## src/rtl/mem_access_ctrl_pkg.sv

```systemverilog
// Shared definitions for the main-memory bus initiator: state encodings and
// default bus/timeout sizing.
package mem_access_ctrl_pkg;

  localparam int DATAWIDTH_BUS_DEF  = 32;
  localparam int TIMEOUT_CYCLES_DEF = 15;
  localparam int TIMEOUT_WIDTH_DEF  = 4;

  typedef enum logic [1:0] {
    ST_IDLE   = 2'd0,
    ST_ACCESS = 2'd1,
    ST_DONE   = 2'd2,
    ST_ERROR  = 2'd3
  } state_t;

endpackage

```

## src/rtl/mem_access_timeout_counter.sv

```systemverilog
// ACK wait timer: loaded with LIMIT-1 on clear, counts down while enabled and
// holds at zero; tc flags the last permitted wait cycle.
module mem_access_timeout_counter
  import mem_access_ctrl_pkg::*;
#(
  parameter int WIDTH = TIMEOUT_WIDTH_DEF,
  parameter int LIMIT = TIMEOUT_CYCLES_DEF
) (
  input  logic clk,
  input  logic rst_n,
  input  logic clear,
  input  logic enable,
  output logic tc
);

  localparam logic [WIDTH-1:0] LOAD_VAL = WIDTH'(LIMIT - 1);

  logic [WIDTH-1:0] count;

  always_ff @(posedge clk or negedge rst_n) begin
    if (!rst_n) begin
      count <= '0;
    end else if (clear) begin
      count <= LOAD_VAL;
    end else if (enable && (count != '0)) begin
      count <= count - WIDTH'(1);
    end
  end

  assign tc = (count == '0);

endmodule

```

## src/rtl/mem_access_ctrl.sv

```systemverilog
// Main-memory bus initiator: one read or write at a time, strobes held until
// ACK, with a bounded wait that converts a missing ACK into an error pulse.
//
//   state     | meaning
//   ----------+----------------------------------------------------------
//   ST_IDLE   | waiting for Req; request fields latched on acceptance
//   ST_ACCESS | address/data/strobe driven, waiting for ACK or timeout
//   ST_DONE   | one-cycle Done pulse, strobes low
//   ST_ERROR  | one-cycle Error pulse, strobes low, RData untouched
module mem_access_ctrl
  import mem_access_ctrl_pkg::*;
#(
  parameter int DATAWIDTH_BUS  = DATAWIDTH_BUS_DEF,
  parameter int TIMEOUT_CYCLES = TIMEOUT_CYCLES_DEF,
  parameter int TIMEOUT_WIDTH  = TIMEOUT_WIDTH_DEF
) (
  input  logic                     MEM_ACCESS_CTRL_CLOCK_50,
  input  logic                     MEM_ACCESS_CTRL_ResetInLow_In,
  input  logic                     MEM_ACCESS_CTRL_Req_In,
  input  logic                     MEM_ACCESS_CTRL_Write_In,
  input  logic [DATAWIDTH_BUS-1:0] MEM_ACCESS_CTRL_Addr_InBus,
  input  logic [DATAWIDTH_BUS-1:0] MEM_ACCESS_CTRL_WData_InBus,
  output logic                     MEM_ACCESS_CTRL_Busy_Out,
  output logic                     MEM_ACCESS_CTRL_Done_Out,
  output logic                     MEM_ACCESS_CTRL_Error_Out,
  output logic [DATAWIDTH_BUS-1:0] MEM_ACCESS_CTRL_RData_OutBus,
  output logic [DATAWIDTH_BUS-1:0] MEM_ACCESS_CTRL_MemA_OutBus,
  output logic [DATAWIDTH_BUS-1:0] MEM_ACCESS_CTRL_MemB_OutBus,
  output logic                     MEM_ACCESS_CTRL_MemRD_Out,
  output logic                     MEM_ACCESS_CTRL_MemWRMain_Out,
  input  logic                     MEM_ACCESS_CTRL_MemACK_In,
  input  logic [DATAWIDTH_BUS-1:0] MEM_ACCESS_CTRL_MemData_InBus
);

  state_t                   state, state_n;
  logic [DATAWIDTH_BUS-1:0] addr_q, wdata_q, rdata_q;
  logic                     wr_q;
  logic                     accept, in_access, ack_hit, timeout_tc;

  assign accept    = (state == ST_IDLE) && MEM_ACCESS_CTRL_Req_In;
  assign in_access = (state == ST_ACCESS);
  assign ack_hit   = in_access && MEM_ACCESS_CTRL_MemACK_In;

  mem_access_timeout_counter #(
    .WIDTH (TIMEOUT_WIDTH),
    .LIMIT (TIMEOUT_CYCLES)
  ) u_timeout (
    .clk    (MEM_ACCESS_CTRL_CLOCK_50),
    .rst_n  (MEM_ACCESS_CTRL_ResetInLow_In),
    .clear  (accept),
    .enable (in_access && !MEM_ACCESS_CTRL_MemACK_In),
    .tc     (timeout_tc)
  );

  always_ff @(posedge MEM_ACCESS_CTRL_CLOCK_50 or negedge MEM_ACCESS_CTRL_ResetInLow_In) begin
    if (!MEM_ACCESS_CTRL_ResetInLow_In) begin
      state <= ST_IDLE;
    end else begin
      state <= state_n;
    end
  end

  // ACK is checked before the timeout so a late ACK still completes the access
  always_comb begin
    state_n = state;
    case (state)
      ST_IDLE:   if (MEM_ACCESS_CTRL_Req_In) state_n = ST_ACCESS;
      ST_ACCESS: begin
        if (MEM_ACCESS_CTRL_MemACK_In) state_n = ST_DONE;
        else if (timeout_tc)           state_n = ST_ERROR;
      end
      ST_DONE:   state_n = ST_IDLE;
      ST_ERROR:  state_n = ST_IDLE;
      default:   state_n = ST_IDLE;
    endcase
  end

  always_ff @(posedge MEM_ACCESS_CTRL_CLOCK_50 or negedge MEM_ACCESS_CTRL_ResetInLow_In) begin
    if (!MEM_ACCESS_CTRL_ResetInLow_In) begin
      addr_q  <= '0;
      wdata_q <= '0;
      wr_q    <= 1'b0;
      rdata_q <= '0;
    end else begin
      if (accept) begin
        addr_q  <= MEM_ACCESS_CTRL_Addr_InBus;
        wdata_q <= MEM_ACCESS_CTRL_WData_InBus;
        wr_q    <= MEM_ACCESS_CTRL_Write_In;
      end
      if (ack_hit && !wr_q) begin
        rdata_q <= MEM_ACCESS_CTRL_MemData_InBus;
      end
    end
  end

  assign MEM_ACCESS_CTRL_Busy_Out      = (state != ST_IDLE);
  assign MEM_ACCESS_CTRL_Done_Out      = (state == ST_DONE);
  assign MEM_ACCESS_CTRL_Error_Out     = (state == ST_ERROR);
  assign MEM_ACCESS_CTRL_RData_OutBus  = rdata_q;
  assign MEM_ACCESS_CTRL_MemA_OutBus   = addr_q;
  assign MEM_ACCESS_CTRL_MemB_OutBus   = wdata_q;
  assign MEM_ACCESS_CTRL_MemRD_Out     = in_access && !wr_q;
  assign MEM_ACCESS_CTRL_MemWRMain_Out = in_access && wr_q;

endmodule

```

## config.mk

```make
export PLATFORM = asap7
export DESIGN_NAME = mem_access_ctrl
export DESIGN_NICKNAME = d
export VERILOG_FILES = /design/src/rtl/mem_access_ctrl_pkg.sv /design/src/rtl/mem_access_timeout_counter.sv /design/src/rtl/mem_access_ctrl.sv
export SDC_FILE = /design/constraint.sdc
export NUM_CORES = 1
export LEC_CHECK = 0
export ABC_AREA = 1
export BUFFER_PORTS_ARGS = -buffer_cell BUFx2_ASAP7_75t_R
export CORE_MARGIN = 1.5
export CORE_UTILIZATION = 51
export CORNER = TC
export DETAILED_ROUTE_END_ITERATION = 8
export GPL_ROUTABILITY_DRIVEN = 0
export PLACE_DENSITY_LB_ADDON = 0.3
export SYNTH_ARGS = -nofsm -noshare
export SYNTH_HDL_FRONTEND = slang
export SYNTH_SLANG_ARGS = --single-unit
```

## constraint.sdc

```tcl
# times in ps, capacitances in fF
create_clock -name MEM_ACCESS_CTRL_CLOCK_50 -period 269 [get_ports MEM_ACCESS_CTRL_CLOCK_50]
set_clock_uncertainty 15 [all_clocks]
set_input_delay 0 -clock MEM_ACCESS_CTRL_CLOCK_50 [delete_from_list [all_inputs] [get_ports MEM_ACCESS_CTRL_CLOCK_50]]
set_output_delay 0 -clock MEM_ACCESS_CTRL_CLOCK_50 [all_outputs]
set_load 2 [all_outputs]
```

==> results of run 1 <==
logic make-up (layout without fill, tap and decap cells):
family | count (synthesis) | in the layout
and+or+nand+nor | 155 | 156
buffers and inverters | 132 | 724
AOI/OAI and AO/OA | 106 | 106
DFF | 103 | 103
other | 1 | 103
xor gates and xnor gates | 1 | 1
worst max-delay path: cells and delay by family, from the launching register on:
family / cells / cell delay (ps)
simple gates: 2 / 83
buf+inv: 1 / 44
flops: 1 / 78
compound gates: 1 / 25
cells in the final DEF (no fill, tap or decap), types with 3 or more instances in the layout:
cell           n
BUFx6f         5
DFFASRHQNx1  103
AOI21x1        3
AND2x2         3
BUFx2        595
BUFx4          9
AND3x1         3
OAI21x1        4
NAND2x1       73
BUFx3          9
TIEHIx1      103
INVx1        101
AO21x2        30
NOR2x1        71
AO21x1        68
flip-flops by register name (all words and copies together), names as in the netlist:
signal	flops
MEM_ACCESS_CTRL_MemA_OutBus	32
MEM_ACCESS_CTRL_MemB_OutBus	32
wr_q	1
u_timeout.count	4
MEM_ACCESS_CTRL_RData_OutBus	32
state	2
final cells by class:
cell class	instances	share of cell area
Timing Repair Buffer	607	0.371
Sequential cell	103	0.323
Multi-Input combinational cell	263	0.200
Inverter	103	0.0375
Tie cell	103	0.0372
Tap cell	86	0.0207
Clock buffer	13	0.0108
Clock inverter	1	0.000602
report_power, final:
part / internal, mW / total [mW] / switching, mW / leakage (nW)
Combinational: 0.555 / 1.14 / 0.583 / 66.2
Sequential: 0.727 / 0.892 / 0.164 / 17.7
Clock: 0.0856 / 0.227 / 0.141 / 1.59
Total: 1.37 / 2.26 / 0.889 / 85.5
synthesized netlist by cell type:
| master | count |
|---|---|
| INVx2 | 1 |
| BUFx2 | 7 |
| INVx1 | 102 |
| XNOR2x2 | 1 |
| AND3x4 | 1 |
| NAND2x1 | 73 |
| AND2x2 | 3 |
| NOR3x1 | 2 |
| AND3x1 | 3 |
| AO21x2 | 30 |
| NAND3x1 | 2 |
| TIEHIx1 | 1 |
| AO21x1 | 68 |
| NOR2x1 | 71 |
| OAI21x1 | 4 |
| OA21x2 | 1 |
| BUFx3 | 13 |
| BUFx6f | 5 |
| AOI21x1 | 3 |
| DFFASRHQNx1 | 103 |
| BUFx12f | 4 |
worst max-delay path by stage:
stage / slack [ps] / to / start / depth (start not counted)
floorplan: 36 / MEM_ACCESS_CTRL_RData_OutBus[10] / state[1] / 8
global placement: 28 / MEM_ACCESS_CTRL_MemB_OutBus[23] / state[0] / 4
detailed placement: 20 / MEM_ACCESS_CTRL_MemB_OutBus[3] / state[0] / 4
CTS: 3 / MEM_ACCESS_CTRL_MemWRMain_Out / state[0] / 4
global route: -3 / MEM_ACCESS_CTRL_RData_OutBus[16] / state[1] / 7
finish: 6 / MEM_ACCESS_CTRL_MemB_OutBus[0] / state[0] / 4
layer usage:
| metal | global-route usage | share of wire | vias up |
|---|---|---|---|
| M1 | - | - | 2759 |
| M2 | 0.214 | 0.29 | 3880 |
| M3 | 0.215 | 0.51 | 824 |
| M4 | 0.0423 | 0.15 | 129 |
| M5 | 0.0405 | 0.048 | 4 |
| M6 | 0 | 0.00079 | 2 |
| M7 | 0 | 0.00079 | - |
what timing repair did:
item | in CTS | in global routing
endpoints found under the setup margin | 1 | 18
pin swaps | 1 | 1
gates resized for setup | 0 | 3
cloned | 1 | 0
hold buffers | 178 | 214
hold endpoints to repair | 195 | 103
==> impl_metrics.toml, run 1 <==
[run_status]
status = "finished, violations left"
violations = "hold timing"

[pwr]
p_total_mw = 2.26
vdd_drop_max_v = 0.00849
leakagePower_nw = 85.5
power_density_mw_per_mm2 = 18700

[global_route]
grt_first_pass_wirelength_um = 2910
grt_overflow = 0
grt_max_degree = 39
grt_pass1_vias = 6138
track_usage = 0.104

[place]
dpl_cell_area_sq_um = 90.9
post-dp-hpwl_um = 1250
dp.cells = 872
dp_slack_ps = 20.5
io_buffers = 201

[setup_path]
worstPathMaxFanout = 32
reg2reg_depth = 4
critPathArrivalTime_ps = 310
r2r_start = "state[0]"
cp_slowest_cell = "DFFASRHQNx1"
r2r_end = "MEM_ACCESS_CTRL_MemB_OutBus[0]"
crit_type = "flip-flop to flip-flop"
slowest_delay_ps = 78
crit_required_ps = 316
end_kind = "flip-flop"
critPathLaunchType = "flip-flop"
ff2ff_setup_slack_ps = 6
path_cells = "AND3x1, BUFx6f, NOR2x1, AO21x1"

[clocking]
cts_sinks = 103
cts_buffer_depth = 2
postCtsSetupBuffers = 0
root_buffer = "BUFx4"
clk_pin_slew_worst_paths_ps = 27
cts_made_buffers = 9
cts_tree = "done"
insertion_delay_ps = 65
cts_max_level = 3

[synthesis]
synth_top_area_share = 0.549
synth_seq_cells = 103
synthXorXnorAreaFrac = 0.00226
synth-compound-area-share = 0.140
yosys_warnings = 1
synth-simple-area-share = 0.196
syn_avg_cell_area_sq_um = 0.143
synth-adder-area-share = 0
synth_area_leader_cell = "DFFASRHQNx1"
synth_area_leaders = "DFFASRHQNx1 55%, NAND2x1 9.0%, NOR2x1 8.7%"
syn_area_sq_um = 71.1
synth_cells = 498
seq_area_frac_synth = 0.549
synth_cell_types = 21
synth_comb_area_leader = "simple AND/OR/NAND/NOR gates"

[layout]
areaGrowthSynthToFinish_pct = 70.2
stdcell_count = 1279
drive_gt1_frac = 0.553
multi_input_area_sq_um = 24.2
nets = 1291
fin_area_sq_um = 121
fillerInstances = 435
seq_area_sq_um = 39.0
final_util = 0.885
antenna_cells = 0

[timing]
hold_violations = 5
worstMarginPinSlew_ps = 175
finalCriticalPeriod_ps = 263
max_freq_mhz = 3800
period_share = 0.979
worst_slack_ps = 5.68
slew_headroom = 0.453
timing.setup.tns_ps = 0
setup_viol = 0
slew_violations = 0
whs_ps = -22.8

[routing]
wl_m2_um = 725
route.detailed.drc = 0
vias = 7598
detail-route-antenna-nets = 0
wl_m4_um = 391
wl_per_cell_um = 1.98
wl_m3_um = 1280
drt-pass1-iter-count = 4
vias_per_cell = 5.94
drt_wl_total_um = 2530
drtIter0Drc = 155

[hold_path]
hold_path_startpoint = "MEM_ACCESS_CTRL_WData_InBus[9]"
whs_path_depth = 4
min_to = "MEM_ACCESS_CTRL_MemB_OutBus[9]"
hold_path_class = "primary input to flip-flop"

[floorplan]
ioPinCount = 202
initial_core_util = 0.520
num_rows = 43
coreArea_sq_um = 137
die_x_um = 14.8
die_area_sq_um = 219
die-height_um = 14.8

[job]
max_cap_violations = 0
Power figures use the tool's default switching activity.
==> run 2, diff against run 1 <==
--- a/config.mk
+++ b/config.mk
@@ -8,7 +8,7 @@
 export ABC_AREA = 1
 export BUFFER_PORTS_ARGS = -buffer_cell BUFx2_ASAP7_75t_R
 export CORE_MARGIN = 1.5
-export CORE_UTILIZATION = 51
+export CORE_UTILIZATION = 46
 export CORNER = TC
 export DETAILED_ROUTE_END_ITERATION = 8
 export GPL_ROUTABILITY_DRIVEN = 0
==> constraint.sdc (replaced) <==
# times in ps, capacitances in fF
create_clock -name MEM_ACCESS_CTRL_CLOCK_50 -period 210 [get_ports MEM_ACCESS_CTRL_CLOCK_50]
set_clock_uncertainty 15 [all_clocks]
set_input_delay 0 -clock MEM_ACCESS_CTRL_CLOCK_50 [delete_from_list [all_inputs] [get_ports MEM_ACCESS_CTRL_CLOCK_50]]
set_output_delay 0 -clock MEM_ACCESS_CTRL_CLOCK_50 [all_outputs]
set_load 2 [all_outputs]
==> impl_metrics.toml, run 2 (synthesis results as in run 1) <==
[run_status]
status = "finished, violations left"
violations = "setup timing"

[layout]
final_cell_mix = "610 x BUFx2, 103 x DFFASRHQNx1, 103 x TIEHIx1"
fillerInstances = 350
areaGrowthSynthToFinish_pct = 94.9
antenna_cells = 0
final_util = 0.922
final_common_cell = "BUFx2"
nets = 1368
fin_area_sq_um = 139
drive_gt1_frac = 0.652
multi_input_area_sq_um = 29.6
seq_area_sq_um = 39.0
stdcell_count = 1362

[timing]
worst_slack_ps = -52.6
setup_viol = 107
timing.setup.tns_ps = -3674
max_freq_mhz = 3810
period_share = 1.25
grt_setup_unrepaired = "true"
slew_violations = 0
slew_headroom = 0.524
worstMarginPinSlew_ps = 152
hold_violations = 0
finalCriticalPeriod_ps = 263

[setup_path]
slowest_delay_ps = 67
end_kind = "output port"
crit_required_ps = 195
critPathLaunchType = "flip-flop"
worstPathMaxFanout = 2
cp_slowest_cell = "DFFASRHQNx1"
crit_type = "flip-flop to output port"
path_cells = "BUFx3, INVx3, BUFx6f, BUFx6f, AND3x1, BUFx3"
critPathArrivalTime_ps = 248

[routing]
drt-pass1-iter-count = 4
wl_m3_um = 1730
route.detailed.drc = 0
detail-route-antenna-nets = 0
vias = 8704
top_layer_used = "M7"
wl_m2_um = 883
vias_per_cell = 6.39
drtIter0Drc = 183
drt_wl_total_um = 3300
wl_m4_um = 503
wl_per_cell_um = 2.42

[clocking]
cts_made_buffers = 9
cts_sinks = 103
cts_buffer_depth = 2
insertion_delay_ps = 67
cts_max_level = 3
root_buffer = "BUFx4"
cts_tree = "done"
clk_pin_slew_worst_paths_ps = 29

[place]
dp_slack_ps = -36.1
dpl_cell_area_sq_um = 95.1
io_buffers = 201
dp.cells = 902
post-dp-hpwl_um = 1330

[pwr]
power_density_mw_per_mm2 = 25200
vdd_drop_max_v = 0.00733
leakagePower_nw = 109

[global_route]
grt_overflow = 0
grt_max_degree = 33
grt_first_pass_wirelength_um = 3450
grt_pass1_vias = 6594
track_usage = 0.113

[floorplan]
die-height_um = 15.4
ioPinCount = 202
die_area_sq_um = 238
initial_core_util = 0.473
coreArea_sq_um = 150
die_x_um = 15.4
num_rows = 45

[hold_path]
hold_path_class = "primary input to flip-flop"

[job]
max_cap_violations = 0
-- run 2: cell type report --
class,count,share of cell area
repair buffers,684,0.406
multi-input cells,263,0.214
flip-flops and latches,103,0.282
clock inverters,1,0.000631
well taps,90,0.0189
clock buffers,15,0.0132
inverters,103,0.0332
tie cells,103,0.0325
-- run 2: where the power goes --
group	leakage [nW]	switching, mW	total, mW	internal (mW)
combinational	89.3	0.921	1.91	0.988
sequential	17.7	0.289	1.22	0.932
clock	2.40	0.195	0.356	0.161
total	109	1.41	3.49	2.08
-- run 2: worst paths after layout --
check | from | end | slack, ps | depth (start not counted)
min | MEM_ACCESS_CTRL_Req_In | u_timeout.count[0] | 3 | 7
max | state[0] | MEM_ACCESS_CTRL_MemWRMain_Out | -53 | 6
min reg2reg | MEM_ACCESS_CTRL_RData_OutBus[6] | MEM_ACCESS_CTRL_RData_OutBus[6] | 53 | 2
min in group asynchronous | MEM_ACCESS_CTRL_ResetInLow_In | MEM_ACCESS_CTRL_MemB_OutBus[24] | 17 | 6
max in group asynchronous | MEM_ACCESS_CTRL_ResetInLow_In | MEM_ACCESS_CTRL_MemB_OutBus[31] | 54 | 7
max reg2reg | state[0] | MEM_ACCESS_CTRL_RData_OutBus[13] | -46 | 8
-- run 2: worst max-delay path: cells and delay by family (launching register included) --
kind	cells	cell delay, ps
buffers and inverters	5	90
AND/OR/NAND/NOR	1	24
flip-flops	1	67
-- run 2: stage by stage --
stage | power [mW] | hold WS [ps]
2_1_floorplan | 2.06 | -36.2
3_3_place_gp | 2.48 | -0.893
3_5_place_dp | 2.50 | -0.819
4_1_cts | 3.24 | -61.4
5_1_grt | 3.56 | 2.29
6_report | 3.49 | 3.29
-- run 2: routing by layer --
layer,vias to the layer above,track usage
M1,2914,-
M2,4494,0.226
M3,1118,0.237
M4,171,0.0469
M5,5,0.0382
M6,2,0
M7,-,0
-- run 2: repair_timing --
action,CTS,global route
cloned,14,1
endpoints found under the setup margin,107,108
gates resized for setup,146,11
setup buffers,15,2
hold buffers,191,222
hold endpoints to repair,206,103
pin swaps,10,8
==> run 3, diff against run 2 <==
==> constraint.sdc (replaced) <==
# times in ps, capacitances in fF
create_clock -name MEM_ACCESS_CTRL_CLOCK_50 -period 210 [get_ports MEM_ACCESS_CTRL_CLOCK_50]
set_clock_uncertainty 15 [all_clocks]
set_input_delay 42 -clock MEM_ACCESS_CTRL_CLOCK_50 [delete_from_list [all_inputs] [get_ports MEM_ACCESS_CTRL_CLOCK_50]]
set_output_delay 42 -clock MEM_ACCESS_CTRL_CLOCK_50 [all_outputs]
set_load 2 [all_outputs]
==> impl_metrics.toml, run 3 (synthesis results as in run 1) <==
[routing]
vias = 7667
drt-pass1-iter-count = 4
drt_wl_total_um = 2890
wl_per_cell_um = 2.35
drtIter0Drc = 216
vias_per_cell = 6.22
route.detailed.drc = 0
detail-route-antenna-nets = 0

[floorplan]
ioPinCount = 202
die_area_sq_um = 238
num_rows = 45
die-height_um = 15.4
coreArea_sq_um = 150
initial_core_util = 0.473
die_x_um = 15.4

[setup_path]
cp_slowest_cell = "DFFASRHQNx1"
critPathLaunchType = "flip-flop"
crit_required_ps = 153
worstPathMaxFanout = 3
path_cells = "INVx2, BUFx6f, AND3x1, BUFx3"
crit_type = "flip-flop to output port"
slowest_delay_ps = 74
critPathArrivalTime_ps = 223
end_kind = "output port"

[place]
dp_slack_ps = -32.6
io_buffers = 201
post-dp-hpwl_um = 1350
dpl_cell_area_sq_um = 95.3
dp.cells = 900

[pwr]
leakagePower_nw = 106
p_total_mw = 3.77
vdd_drop_max_v = 0.00795
power_density_mw_per_mm2 = 28800

[run_status]
violations = "setup timing"
status = "finished, violations left"

[layout]
final_cell_mix = "300 x BUFx2, 217 x BUFx3, 103 x DFFASRHQNx1, 103 x TIEHIx1, 100 x INVx1"
fillerInstances = 468
nets = 1238
fin_area_sq_um = 131
stdcell_count = 1232
final_common_cell = "BUFx2"
areaGrowthSynthToFinish_pct = 84.0
antenna_cells = 0
drive_gt1_frac = 0.611

[timing]
max_freq_mhz = 3580
grt_setup_unrepaired = "true"
slew_headroom = 0.597
finalCriticalPeriod_ps = 280
worstMarginPinSlew_ps = 129
setup_viol = 202
timing.setup.tns_ps = -6234
slew_violations = 0
worst_slack_ps = -69.6
period_share = 1.33
hold_violations = 0

[clocking]
clk_pin_slew_worst_paths_ps = 28
insertion_delay_ps = 66
cts_tree = "done"
cts_made_buffers = 9
root_buffer = "BUFx4"
cts_max_level = 3
cts_sinks = 103
cts_buffer_depth = 2

[global_route]
use_m2 = 0.273
globalRoutem4Util = 0.0466
grt_pass1_vias = 7013
grt_overflow = 0
grt_use_m3 = 0.263
grt_max_degree = 33
track_usage = 0.127
busiest_layer = "M2"
grt_first_pass_wirelength_um = 3870

[hold_path]
hold_path_class = "primary input to flip-flop"

[job]
max_cap_violations = 0
==> run 3: changes by cell type in the layout (fill, tap and decap cells not counted), sizes merged <==
cell / previous run / this run
BUF: 699 / 570
AND3: 5 / 4
==> run 3: path summary, 6_finish.rpt <==
kind / end / cells after the start / slack (ps) / start
setup / recovery: MEM_ACCESS_CTRL_MemWRMain_Out / 4 / -70 / state[0]
hold / removal: state[1] / 3 / 6 / MEM_ACCESS_CTRL_MemACK_In
setup reg to reg: MEM_ACCESS_CTRL_MemA_OutBus[26] / 7 / -52 / state[1]
hold reg to reg: MEM_ACCESS_CTRL_RData_OutBus[20] / 2 / 52 / MEM_ACCESS_CTRL_RData_OutBus[20]
max in group asynchronous: MEM_ACCESS_CTRL_RData_OutBus[27] / 4 / 108 / MEM_ACCESS_CTRL_ResetInLow_In
min in group asynchronous: MEM_ACCESS_CTRL_MemB_OutBus[10] / 4 / 12 / MEM_ACCESS_CTRL_ResetInLow_In
==> run 3: power breakdown <==
part           switching, mW  internal, mW  leakage [nW]
logic                   1.03          1.27          86.3
registers              0.197         0.931          17.7
clock network          0.195         0.150          2.26
total                   1.42          2.35           106
==> run 3: worst max-delay path: cells and delay by family (launching register included) <==
| kind | cells | cell delay [ps] |
|---|---|---|
| buf+inv | 3 | 58 |
| simple gates | 1 | 24 |
| flops | 1 | 74 |
==> run 3: layout make-up <==
type,instances,area (sq um),area share
inverter,103,4.58,0.0350
timing repair buffer,555,48.9,0.374
clock buffer,15,1.72,0.0132
tie,103,4.51,0.0344
sequential,103,39.0,0.299
clock inverter,1,0.102,0.000780
tap,90,2.62,0.0201
multi-input combinational,262,29.3,0.224
==> run 3: metal layers <==
layer	vias to the layer above	wire, um	share of wire
M1	2652	-	-
M2	3982	879	0.30
M3	904	1440	0.50
M4	129	448	0.15
M5	0	122	0.042
M6	0	0	0
M7	-	0	0
==> run 3: timing repair <==
action,CTS,global route
hold endpoints to repair,122,0
setup endpoints to repair,203,202
gates cloned,15,0
gates resized for setup,217,10
pin swaps,2,6
setup buffers,67,36
hold buffers,198,0
==> run 3: stage by stage <==
stage          utilization  hold slack (ps)
2_1_floorplan            -             5.84
3_3_place_gp         0.634             41.2
3_5_place_dp         0.634             41.7
4_1_cts              0.846             4.45
5_1_grt              0.871             2.62
6_report             0.871             6.28
